==> src/rtl/regfile_write_arbiter_if.sv <==
// rtl/regfile_write_arbiter_if.sv - request, register-file write and hazard lookup bundle for the write arbiter
interface regfile_write_arbiter_if #(
  parameter int REGISTER_WIDTH = 32,
  parameter int REGISTER_DEPTH = 32,
  parameter int FIFO_DEPTH     = 4
);
  localparam int AW = $clog2(REGISTER_DEPTH);
  localparam int CW = $clog2(FIFO_DEPTH) + 1;

  logic                      prim_valid;
  logic                      prim_ready;
  logic [AW-1:0]             prim_address;
  logic [REGISTER_WIDTH-1:0] prim_data;

  logic                      sec_valid;
  logic                      sec_ready;
  logic [AW-1:0]             sec_address;
  logic [REGISTER_WIDTH-1:0] sec_data;

  logic                      write_enable;
  logic [AW-1:0]             write_address;
  logic [REGISTER_WIDTH-1:0] write_data;

  logic [CW-1:0]             pending_count;
  logic [AW-1:0]             lookup_address;
  logic                      lookup_pending;

  modport master (
    output prim_valid, prim_address, prim_data,
    output sec_valid, sec_address, sec_data,
    output lookup_address,
    input  prim_ready, sec_ready,
    input  write_enable, write_address, write_data,
    input  pending_count, lookup_pending
  );

  modport slave (
    input  prim_valid, prim_address, prim_data,
    input  sec_valid, sec_address, sec_data,
    input  lookup_address,
    output prim_ready, sec_ready,
    output write_enable, write_address, write_data,
    output pending_count, lookup_pending
  );
endinterface

==> src/rtl/regfile_write_arbiter.sv <==
// rtl/regfile_write_arbiter.sv - shares one register-file write port between writeback and a queued long-latency path
module regfile_write_arbiter #(
  parameter int REGISTER_WIDTH = 32,
  parameter int REGISTER_DEPTH = 32,
  parameter int FIFO_DEPTH     = 4,
  parameter int STARVE_LIMIT   = 4
) (
  input  logic                   clk,
  input  logic                   rst,
  regfile_write_arbiter_if.slave bus
);
  localparam int AW = $clog2(REGISTER_DEPTH);
  localparam int PW = $clog2(FIFO_DEPTH);
  localparam int CW = PW + 1;
  localparam int SW = $clog2(STARVE_LIMIT + 1);

  logic [AW-1:0]             q_addr [FIFO_DEPTH];
  logic [REGISTER_WIDTH-1:0] q_data [FIFO_DEPTH];
  logic [FIFO_DEPTH-1:0]     q_valid;
  logic [FIFO_DEPTH-1:0]     q_valid_next;
  logic [PW-1:0]             wr_ptr;
  logic [PW-1:0]             rd_ptr;
  logic [CW-1:0]             count;
  logic [SW-1:0]             starve_cnt;

  logic prim_use;
  logic q_empty;
  logic forced;
  logic pop;
  logic push;
  logic grant_prim;
  logic sec_ready_int;
  logic lookup_hit;

  always_comb begin
    prim_use      = bus.prim_valid && (bus.prim_address != '0);
    q_empty       = (count == '0);
    forced        = !q_empty && prim_use && (starve_cnt == SW'(STARVE_LIMIT));
    pop           = rst && !q_empty && (!prim_use || forced);
    grant_prim    = rst && prim_use && !pop;
    // Full-ness comes from the registered count only; a same-cycle pop never frees a slot.
    sec_ready_int = rst && (count < CW'(FIFO_DEPTH));
    push          = sec_ready_int && bus.sec_valid && (bus.sec_address != '0);
  end

  always_comb begin
    bus.write_enable  = 1'b0;
    bus.write_address = '0;
    bus.write_data    = '0;
    if (pop) begin
      bus.write_enable  = 1'b1;
      bus.write_address = q_addr[rd_ptr];
      bus.write_data    = q_data[rd_ptr];
    end else if (grant_prim) begin
      bus.write_enable  = 1'b1;
      bus.write_address = bus.prim_address;
      bus.write_data    = bus.prim_data;
    end
  end

  always_comb begin
    bus.prim_ready    = rst && !forced;
    bus.sec_ready     = sec_ready_int;
    bus.pending_count = rst ? count : '0;
  end

  always_comb begin
    lookup_hit = 1'b0;
    for (int i = 0; i < FIFO_DEPTH; i++) begin
      if (q_valid[i] && (q_addr[i] == bus.lookup_address)) begin
        lookup_hit = 1'b1;
      end
    end
    bus.lookup_pending = rst && lookup_hit && (bus.lookup_address != '0);
  end

  // Push and pop slots never coincide: pop needs a non-empty queue, push a non-full one.
  always_comb begin
    q_valid_next = q_valid;
    if (pop) begin
      q_valid_next[rd_ptr] = 1'b0;
    end
    if (push) begin
      q_valid_next[wr_ptr] = 1'b1;
    end
  end

  always_ff @(posedge clk) begin
    if (push) begin
      q_addr[wr_ptr] <= bus.sec_address;
      q_data[wr_ptr] <= bus.sec_data;
    end
  end

  always_ff @(posedge clk) begin
    if (!rst) begin
      wr_ptr     <= '0;
      rd_ptr     <= '0;
      count      <= '0;
      q_valid    <= '0;
      starve_cnt <= '0;
    end else begin
      q_valid <= q_valid_next;
      if (push) begin
        wr_ptr <= wr_ptr + 1'b1;
      end
      if (pop) begin
        rd_ptr <= rd_ptr + 1'b1;
      end
      if (push && !pop) begin
        count <= count + CW'(1);
      end else if (pop && !push) begin
        count <= count - CW'(1);
      end
      if (pop || q_empty) begin
        starve_cnt <= '0;
      end else if (grant_prim && (starve_cnt != SW'(STARVE_LIMIT))) begin
        starve_cnt <= starve_cnt + SW'(1);
      end
    end
  end
endmodule

==> src/flat_wrapper.sv <==
// flat-port wrapper written by rule: the top's interface ports become plain ports
module regfile_write_arbiter_flat 
#(
  parameter int REGISTER_WIDTH = 32,
  parameter int REGISTER_DEPTH = 32,
  parameter int FIFO_DEPTH     = 4,
  parameter int STARVE_LIMIT   = 4
)
  (clk, rst, bus_prim_valid, bus_prim_address, bus_prim_data, bus_sec_valid, bus_sec_address, bus_sec_data, bus_lookup_address, bus_prim_ready, bus_sec_ready, bus_write_enable, bus_write_address, bus_write_data, bus_pending_count, bus_lookup_pending);
  regfile_write_arbiter_if #(.REGISTER_WIDTH(REGISTER_WIDTH), .REGISTER_DEPTH(REGISTER_DEPTH), .FIFO_DEPTH(FIFO_DEPTH)) bus_i ();
  input  logic clk;
  input  logic rst;
  input wire logic [$bits(bus_i.prim_valid)-1:0] bus_prim_valid;
  input wire logic [$bits(bus_i.prim_address)-1:0] bus_prim_address;
  input wire logic [$bits(bus_i.prim_data)-1:0] bus_prim_data;
  input wire logic [$bits(bus_i.sec_valid)-1:0] bus_sec_valid;
  input wire logic [$bits(bus_i.sec_address)-1:0] bus_sec_address;
  input wire logic [$bits(bus_i.sec_data)-1:0] bus_sec_data;
  input wire logic [$bits(bus_i.lookup_address)-1:0] bus_lookup_address;
  output wire logic [$bits(bus_i.prim_ready)-1:0] bus_prim_ready;
  output wire logic [$bits(bus_i.sec_ready)-1:0] bus_sec_ready;
  output wire logic [$bits(bus_i.write_enable)-1:0] bus_write_enable;
  output wire logic [$bits(bus_i.write_address)-1:0] bus_write_address;
  output wire logic [$bits(bus_i.write_data)-1:0] bus_write_data;
  output wire logic [$bits(bus_i.pending_count)-1:0] bus_pending_count;
  output wire logic [$bits(bus_i.lookup_pending)-1:0] bus_lookup_pending;
  assign bus_i.prim_valid = bus_prim_valid;
  assign bus_i.prim_address = bus_prim_address;
  assign bus_i.prim_data = bus_prim_data;
  assign bus_i.sec_valid = bus_sec_valid;
  assign bus_i.sec_address = bus_sec_address;
  assign bus_i.sec_data = bus_sec_data;
  assign bus_i.lookup_address = bus_lookup_address;
  assign bus_prim_ready = bus_i.prim_ready;
  assign bus_sec_ready = bus_i.sec_ready;
  assign bus_write_enable = bus_i.write_enable;
  assign bus_write_address = bus_i.write_address;
  assign bus_write_data = bus_i.write_data;
  assign bus_pending_count = bus_i.pending_count;
  assign bus_lookup_pending = bus_i.lookup_pending;
  regfile_write_arbiter #(.REGISTER_WIDTH(REGISTER_WIDTH), .REGISTER_DEPTH(REGISTER_DEPTH), .FIFO_DEPTH(FIFO_DEPTH), .STARVE_LIMIT(STARVE_LIMIT)) u_core (.clk(clk), .rst(rst), .bus(bus_i));
endmodule
==> config.mk <==
export PLATFORM = asap7
export DESIGN_NAME = regfile_write_arbiter_flat
export DESIGN_NICKNAME = d
export VERILOG_FILES = /design/src/rtl/regfile_write_arbiter_if.sv /design/src/rtl/regfile_write_arbiter.sv /design/src/flat_wrapper.sv
export SDC_FILE = /design/constraint.sdc
export NUM_CORES = 1
export LEC_CHECK = 0
export BUFFER_PORTS_ARGS = -buffer_cell BUFx2_ASAP7_75t_R
export CAP_MARGIN = 15
export CORE_MARGIN = 1
export CORE_UTILIZATION = 37
export CORNER = BC
export DETAILED_ROUTE_END_ITERATION = 8
export PLACE_DENSITY = 0.64
export SLEW_MARGIN = 20
export SYNTH_ARGS = -nofsm -noshare
export SYNTH_HDL_FRONTEND = slang
export SYNTH_SLANG_ARGS = --single-unit
==> constraint.sdc <==
# times in ps, capacitances in fF
create_clock -name clk -period 290 [get_ports clk]
set_clock_uncertainty 20 [all_clocks]
set_input_delay 14.5 -clock clk [delete_from_list [all_inputs] [get_ports clk]]
set_output_delay 14.5 -clock clk [all_outputs]
set_load 2 [all_outputs]
; ---- Word-level counts from Yosys, hierarchy flattened
; Memories as Yosys holds them, arrays and structs flattened. A register that Yosys moved wholly into a read port is not among the register bits.
; Cells that the tools add are included.
[totals]
inputBits = 83
romBits = 0
output_inout_bits = 44
ramBits = 148
reg_bits = 14
mem_count = 2
latchBits = 0
[mem_list]
columns = memory, words, word_bits, read_ports, rd_ports_with_merged_regs, write_ports, line
row1 = u_core.q_data, 4, 32, 1, 1, 1, regfile_write_arbiter.sv:18  ; logic [REGISTER_WIDTH-1:0] q_data [FIFO_DEPTH];
row2 = u_core.q_addr, 4, 5, 5, 1, 1, regfile_write_arbiter.sv:17  ; logic [AW-1:0] q_addr [FIFO_DEPTH];
[op_classes]
shift = 0
add_sub_neg = 5
mul = 0
reduce_logical = 35
div = 0
n_mux = 25
eq_ne = 6
order_cmp = 5
bitwise = 4
[op_table]
columns = operator, n
row1 = 32-bit two-way mux, 2
row2 = 1-bit logical AND, 22
row3 = 5-bit equality test, 4
row4 = 5-bit nonzero test, 3
row5 = 1-bit two-way mux, 10
row6 = 5-bit two-way mux, 2
row7 = 3-bit two-way mux, 3
row8 = 2-bit two-way mux, 4
row9 = 4-bit two-way mux, 2
row10 = 3-bit by 1-bit adder with 3-bit output (second input constant), 2
row11 = 2-bit by 3-bit < comparator with 1-bit output (second input constant), 2
row12 = 1-bit logical NOT, 5
row13 = 2-bit by 1-bit adder with 2-bit output (second input constant), 2
row14 = 4-bit bitwise AND, 1
row15 = 1-bit demux with 2-bit select, 2
row16 = 2-bit by 1-bit >= comparator with 1-bit output (second input constant), 2
row17 = 4-bit inverter, 1
row18 = 4-bit OR, 1
row19 = 3-bit equality test (second input constant), 1
row20 = 3-bit logical NOT, 1
row21 = 3-bit < comparator (second input constant), 1
row22 = 3-bit inequality test (second input constant), 1
row23 = 3-bit by 1-bit subtractor with 3-bit output (second input constant), 1
row24 = 1-bit logical OR, 2
row25 = other kinds (3), 3

; ---- Logic depth before layout (Yosys ltp)
; Gate-level depths: netlist of run 1.
[logic_depth]
word_depth = 10
mapped_depth = 9

; ---- Least setup slack after synthesis of run 1
; Ideal clock, no wire load.
[synth_path]
kind = register to register
from = register u_core.count[2]
to = register u_core.count[1]
path_buffers = 0
required_time_ps = 255.0
path_stages_with_launch = 10
setup_slack_ps = 40.6
arrival_ps = 214.3
setup_ps = 15.0
cell_sequence = DFFHQNx1 NAND3x1 AND2x2 OAI21x1 NAND2x1 FAx1 INVx1 AND3x1 OA21x2 OR3x1
[synth_between]
elab_chain_cells = 9
elab_cells_between_ends = 17
cone_classes = order compare: 1 / mux: 1 / reduce/logical: 15
[synth_rtl]
columns = item, line
row1 = "start, declared", regfile_write_arbiter.sv:23  ; logic [CW-1:0] count;
row2 = "start signal, assigned", regfile_write_arbiter.sv:111  ; count <= count + CW'(1);
row3 = "start signal, assigned", regfile_write_arbiter.sv:113  ; count <= count - CW'(1);
row4 = "parallel branches: the longest is 9 deep, another holds 3-bit < comparator", n/a
; Parallel ways; which one is timed is not known.
; A chain may end at the register's enable or synchronous reset.

==> results.py, run 1 <==
metrics = {
    "worst_setup_path": {
        "slowest_stage": "DFFHQNx3",
        "cp_num_buf_inv": 2,
        "critPathMaxStageDelay_ps": 62,
        "crit_path_end_kind": "output port",
        "setup.worst_path.class": "reg -> out",
        "cp_cell_sequence": "BUFx4f -> OA211x2 -> AO21x1 -> AO32x1 -> BUFx2",
        "crit_arrival_ps": 252,
        "cpLargestDelayFamily": "compound AO/OA/AOI/OAI gates",
        "required_ps": 256,
        "cp-start-kind": "flop",
        "crit_fanout": 25,
    },
    "timing": {
        "finalHoldViolations": 0,
        "fin_crit_sh": 0.988,
        "setup_tns_ps": 0,
        "slew_violations": 0,
        "rsz0062_at_grt": "yes",
        "layout_setup_ws_ps": 3.57,
        "tightest_slew_ps": 129,
        "clock.fmax_ghz": 3.49,
        "min_period_ps": 286,
        "slew_headroom": 0.597,
        "setup_viol": 0,
    },
    "finish": {
        "mostFrequentLayoutCells": "334 x BUFx2, 184 x NOR2x1, 172 x AO21x1",
        "postLayoutCoreUtil": 0.479,
        "drive_gt1_frac": 0.438,
        "nNetsFinal": 1367,
        "syn_to_final_growth_pct": 28.1,
        "ff_latch_area_um2": 47.9,
        "num-fill-cells": 1649,
        "diodes": 0,
        "multi_input_area_um2": 60.4,
        "layout_commonest_cell": "BUFx2",
    },
    "placement": {
        "dp_hpwl_um": 1570,
        "port_buffers": 126,
        "pre_cts_ws_ps": 47.7,
        "gp_congestion": 0.519,
    },
    "run": {
        "cap_violations": 0,
    },
    "yosys": {
        "ys_ff_latch": 164,
        "synth_xor_area_frac": 0.0309,
        "synth_comb_area_leader": "compound AO/OA/AOI/OAI gates",
        "async_flop_share": 0,
        "netlist_instances": 944,
        "synthSimpleGateAreaFrac": 0.211,
        "seq_area_frac_synth": 0.401,
        "avgSynthCellArea_um2": 0.126,
        "syn-num-nets": 1028,
        "synth_flop_cell": "DFFHQNx1",
        "syn_area_um2": 119,
        "ys_types": 29,
        "synth_fa_ha_area_frac": 0.00171,
        "synth_compound_area_frac": 0.258,
        "ys.warnings.count": 1,
    },
    "detailed_routing": {
        "drc": 0,
        "vias_per_cell": 6.48,
        "drt_pass1_iterations": 6,
        "drt-initial-drc-count": 243,
        "wirelength_um": 2710,
        "dr_total_vias": 9254,
        "ant_nets": 0,
        "wire_per_inst_um": 1.89,
    },
    "min_path": {
        "hp-class": "in -> reg",
    },
    "global_routing": {
        "overflow": 0,
        "grt_pass1_vias": 8499,
        "grt_pass1_wl_um": 4100,
        "groute.usage.overall": 0.0786,
        "grt_max_degree": 69,
    },
    "floorplan": {
        "die_w_um": 20.0,
        "start_util": 0.374,
        "core-area_um2": 319,
        "die_y_um": 20.0,
        "fp-row-count": 66,
        "ios": 127,
        "die-area_um2": 398,
    },
    "cts": {
        "numCtsBuffers": 17,
        "h-tree-depth": 4,
        "clk_pin_slew_ps": 14,
        "clk_latency_ps": 63,
        "clock-sinks": 164,
        "cts_tree": "done",
        "root_buffer": "BUFx4",
        "clockBufferDepth": 2,
    },
    "pwr": {
        "p_leak_uw": 0.0996,
        "irDropWorstVdd_mv": 6.79,
        "total_power_uw": 4200,
        "p_per_area_mw_per_mm2": 27500,
    },
    "outcome": {
        "outcome": "completed",
    },
}
==> layer usage <==
metal  vias to the layer above  track usage  routed length [um]
M6                           0            0                   0
M7                           -            0                   0
M1                        3852            -                   -
M2                        4926        0.181                1150
M5                           0       0.0195                  66
M4                          77       0.0217                 176
M3                         399        0.159                1310
==> logic make-up after synthesis <==
logic type / count (synthesis)
simple gates: 280
compound gates: 314
fa+ha+maj: 1
buf+inv: 162
xor+xnor: 23
flops: 164
==> what timing repair did <==
item	4_1_cts	5_1_grt
hold buffers	225	0
hold endpoints to repair	153	0
setup buffers	3	6
gates cloned	4	6
endpoints found under the setup margin	37	37
resized for setup	11	23
pin swaps	15	3
==> synthesized netlist by cell type, types with 2 or more instances <==
library cell    n  area share
NOR2x1        185        0.14
AO21x1        172        0.13
DFFHQNx1      164        0.40
INVx1          91       0.033
AO21x2         51       0.044
BUFx2          44       0.027
NAND2x1        42       0.031
OA211x2        42       0.041
AO32x1         37       0.036
XOR2x2         21       0.028
AND3x1         16       0.012
AND2x2         12      0.0088
BUFx12f        10       0.022
BUFx3           9      0.0066
BUFx6f          8      0.0098
AND4x1          7      0.0060
OA21x2          7      0.0060
OR4x1           5      0.0043
OR3x1           4      0.0029
OAI21x1         3      0.0029
OR5x1           3      0.0029
AND3x4          2      0.0034
AOI21x1         2      0.0020
XNOR2x2         2      0.0027
==> flip-flops by register name, summed over array words and instances, names as in the netlist, named ones only <==
signal and flops:
u_core.starve_cnt 3, u_core.q_valid 4, u_core.q_data 128, u_core.wr_ptr 2
u_core.count 3, u_core.rd_ptr 2, u_core.q_addr 20
==> power by group <==
part	switching, uW	internal (uW)
combinational	598	978
sequential	295	1490
clock	365	481
==> tightest hold or removal path, delay by kind of cell <==
kind | cells | cell delay (ps)
buffers and inverters | 2 | 35
and+or+nand+nor | 2 | 46
==> per-stage QoR <==
stage / cells / hold slack [ps] / instance area (um^2)
4_1_cts: 1416 / 2.82 / 151
3_3_place_gp: 1152 / 14.3 / 127
2_1_floorplan: 944 / -1.92 / 119
5_1_grt: 1428 / 3.06 / 153
3_5_place_dp: 1152 / 14.2 / 127
6_report: 1428 / 2.73 / 153
==> area by class of cell <==
| cell class | count | share of cell area |
|---|---|---|
| timing repair buffer | 387 | 0.202 |
| clock inverter | 10 | 0.00772 |
| inverter | 91 | 0.0261 |
| sequential | 164 | 0.313 |
| multi-input combinational | 622 | 0.395 |
| tap | 132 | 0.0252 |
| clock buffer | 22 | 0.0308 |
==> final timing paths <==
path	start	to	slack, ps	depth (start not counted)
max	flop	bus_write_data[15]	4	5
min	rst	u_core.starve_cnt[1]$_SDFFE_PP0P_	3	4
max reg2reg	u_core.count[2]$_SDFFE_PN0P_	u_core.q_data[1][18]$_DFFE_PP_	22	7
min reg2reg	u_core.q_data[0][5]$_DFFE_PP_	u_core.q_data[0][5]$_DFFE_PP_	27	2
No activity file was read; power rests on OpenSTA's default activity.
==> inputs of run 2 (changes only) <==
--- a/config.mk
+++ b/config.mk
@@ -11,7 +11,7 @@
 export CORE_UTILIZATION = 37
 export CORNER = BC
 export DETAILED_ROUTE_END_ITERATION = 8
-export PLACE_DENSITY = 0.64
+export PLACE_DENSITY = 0.66
 export SLEW_MARGIN = 20
 export SYNTH_ARGS = -nofsm -noshare
 export SYNTH_HDL_FRONTEND = slang
==> constraint.sdc (replaced) <==
# times in ps, capacitances in fF
create_clock -name clk -period 235 [get_ports clk]
set_clock_uncertainty 20 [all_clocks]
set_input_delay 11.75 -clock clk [delete_from_list [all_inputs] [get_ports clk]]
set_output_delay 11.75 -clock clk [all_outputs]
set_load 2 [all_outputs]
==> results.py, run 2 (synthesis gave the netlist of run 1 again) <==
metrics = {
    "finish": {
        "mostFrequentLayoutCells": "286 x BUFx2, 185 x NOR2x1, 172 x AO21x1",
        "regMostFlops": "u_core.q_data",
        "ff_latch_area_um2": 47.9,
        "stdcell_area_um2": 156,
        "num-fill-cells": 1628,
        "syn_to_final_growth_pct": 30.9,
        "drive_gt1_frac": 0.443,
        "layout_commonest_cell": "BUFx2",
        "postLayoutCoreUtil": 0.489,
        "nNetsFinal": 1377,
        "multi_input_area_um2": 60.1,
        "diodes": 0,
        "reg_top3": "u_core.q_data (128), u_core.q_addr (20), u_core.q_valid (4)",
        "largest_reg_flops": 128,
    },
    "global_routing": {
        "grt_pass1_vias": 8642,
        "overflow": 0,
        "grt_pass1_wl_um": 4150,
        "groute.usage.overall": 0.0793,
        "grt_max_degree": 38,
    },
    "timing": {
        "setup_viol": 38,
        "layout_setup_ws_ps": -46.4,
        "clock.fmax_ghz": 3.55,
        "min_period_ps": 281,
        "setup_tns_ps": -1554,
        "hold_slack_ps": 3.06,
        "fin_crit_sh": 1.20,
        "rsz0062_at_grt": "yes",
        "slew_violations": 0,
        "tightest_slew_ps": 85.5,
        "slew_headroom": 0.733,
        "finalHoldViolations": 0,
    },
    "floorplan": {
        "fp-row-count": 66,
        "die-area_um2": 398,
        "die_y_um": 20.0,
        "core-area_um2": 319,
        "ios": 127,
        "die_w_um": 20.0,
        "start_util": 0.374,
    },
    "detailed_routing": {
        "dr_total_vias": 9280,
        "wl_m2_um": 1080,
        "drt-initial-drc-count": 202,
        "wirelength_um": 2660,
        "wl_m4_um": 166,
        "drc": 0,
        "drt_pass1_iterations": 4,
        "ant_nets": 0,
        "wire_per_inst_um": 1.85,
        "vias_per_cell": 6.45,
        "wl_m3_um": 1340,
    },
    "cts": {
        "clock-sinks": 164,
        "h-tree-depth": 4,
        "root_buffer": "BUFx4",
        "cts_tree": "done",
        "clk_latency_ps": 63,
        "clockBufferDepth": 2,
        "clk_pin_slew_ps": 15,
        "numCtsBuffers": 17,
    },
    "placement": {
        "gp_congestion": 0.532,
        "port_buffers": 126,
        "dp_hpwl_um": 1680,
        "placed_area_um2": 130,
    },
    "pwr": {
        "p_leak_uw": 0.104,
        "irDropWorstVdd_mv": 8.25,
        "p_per_area_mw_per_mm2": 33600,
    },
    "worst_setup_path": {
        "reg2reg_from": "u_core.count[2]$_SDFFE_PN0P_",
        "reg2reg_to": "u_core.q_data[3][18]$_DFFE_PP_",
        "crit_arrival_ps": 250,
        "crit_path_end_kind": "output port",
        "worstRegToRegCells": 8,
        "r2r_slack_ps": 9,
        "required_ps": 203,
        "cp-start-kind": "flop",
        "crit_fanout": 16,
        "setup.worst_path.class": "reg -> out",
    },
    "min_path": {
        "worstHoldEndpoint": "u_core.q_data[0][27]$_DFFE_PP_",
        "hp-class": "in -> reg",
        "holdCritStartpoint": "bus_sec_data[27]",
        "whs_path_depth": 7,
    },
    "outcome": {
        "violations": "setup timing",
        "outcome": "complete, but fails checks",
    },
    "run": {
        "cap_violations": 0,
    },
}
## run 2: cell types whose count changed in the layout (fill, tap and decap cells not counted), moves of 3 or more
cell and delta:
BUFx2 -48, BUFx3 +53, INVx3 -4, OA21x2 -3
BUFx12f +7, BUFx6f +5
## run 2: how the worst max path moves through the flow
stage	start	to	slack (ps)	cells past startpoint
CTS	flop	bus_write_data[16]	-45	7
finish	flop	bus_write_data[21]	-46	7
global placement	u_core.count[2]$_SDFFE_PN0P_	u_core.count[1]$_SDFFE_PN0P_	4	8
floorplan	u_core.count[2]$_SDFFE_PN0P_	u_core.count[1]$_SDFFE_PN0P_	-13	9
detailed placement	u_core.count[2]$_SDFFE_PN0P_	u_core.count[1]$_SDFFE_PN0P_	2	8
global route	flop	bus_write_address[4]	-53	7
## run 2: area by class of cell
| type | instances | area share |
|---|---|---|
| Multi-Input combinational cell | 619 | 0.385 |
| Sequential cell | 164 | 0.306 |
| Timing Repair Buffer | 400 | 0.214 |
| Clock buffer | 22 | 0.0319 |
| Inverter | 91 | 0.0255 |
| Tap cell | 132 | 0.0246 |
| Clock inverter | 10 | 0.0128 |
## run 2: critical path, stage by stage, from the launching register on
cell and delay [ps]:
DFFHQNx3 56, BUFx12f 19, BUFx12f 18, NAND2x1 7
OA211x2 26, AO21x1 16, AO32x1 22, BUFx3 14
## run 2: per-stage QoR
step                      cells  setup WS [ps]  total power, uW
after floorplan             944          -13.0             3710
after global placement     1179           4.16             3950
after detailed placement   1179           2.05             3960
after CTS                  1421          -45.2             5220
after global routing       1438          -53.3             5410
final                      1438          -46.4             5250
## run 2: report_power, final
part | switching [uW] | total [uW] | internal, uW
Sequential | 343 | 2180 | 1830
Combinational | 749 | 1950 | 1200
Clock | 481 | 1120 | 644
## run 2: metal layers
metal	vias up	GRT usage	part of all wire
M2	4961	0.177	0.41
M1	3865	-	-
M6	0	0	0
M4	77	0.0194	0.062
M7	-	0	0
M3	377	0.165	0.50
M5	0	0.0225	0.027
## run 2: what timing repair did
action / 4_1_cts / 5_1_grt
endpoints found under the setup margin: 39 / 42
setup buffers: 14 / 13
pin swaps: 3 / 2
gates cloned: 2 / 4
hold buffers: 194 / 0
gates resized for setup: 41 / 25
endpoints found under the hold margin: 162 / 0
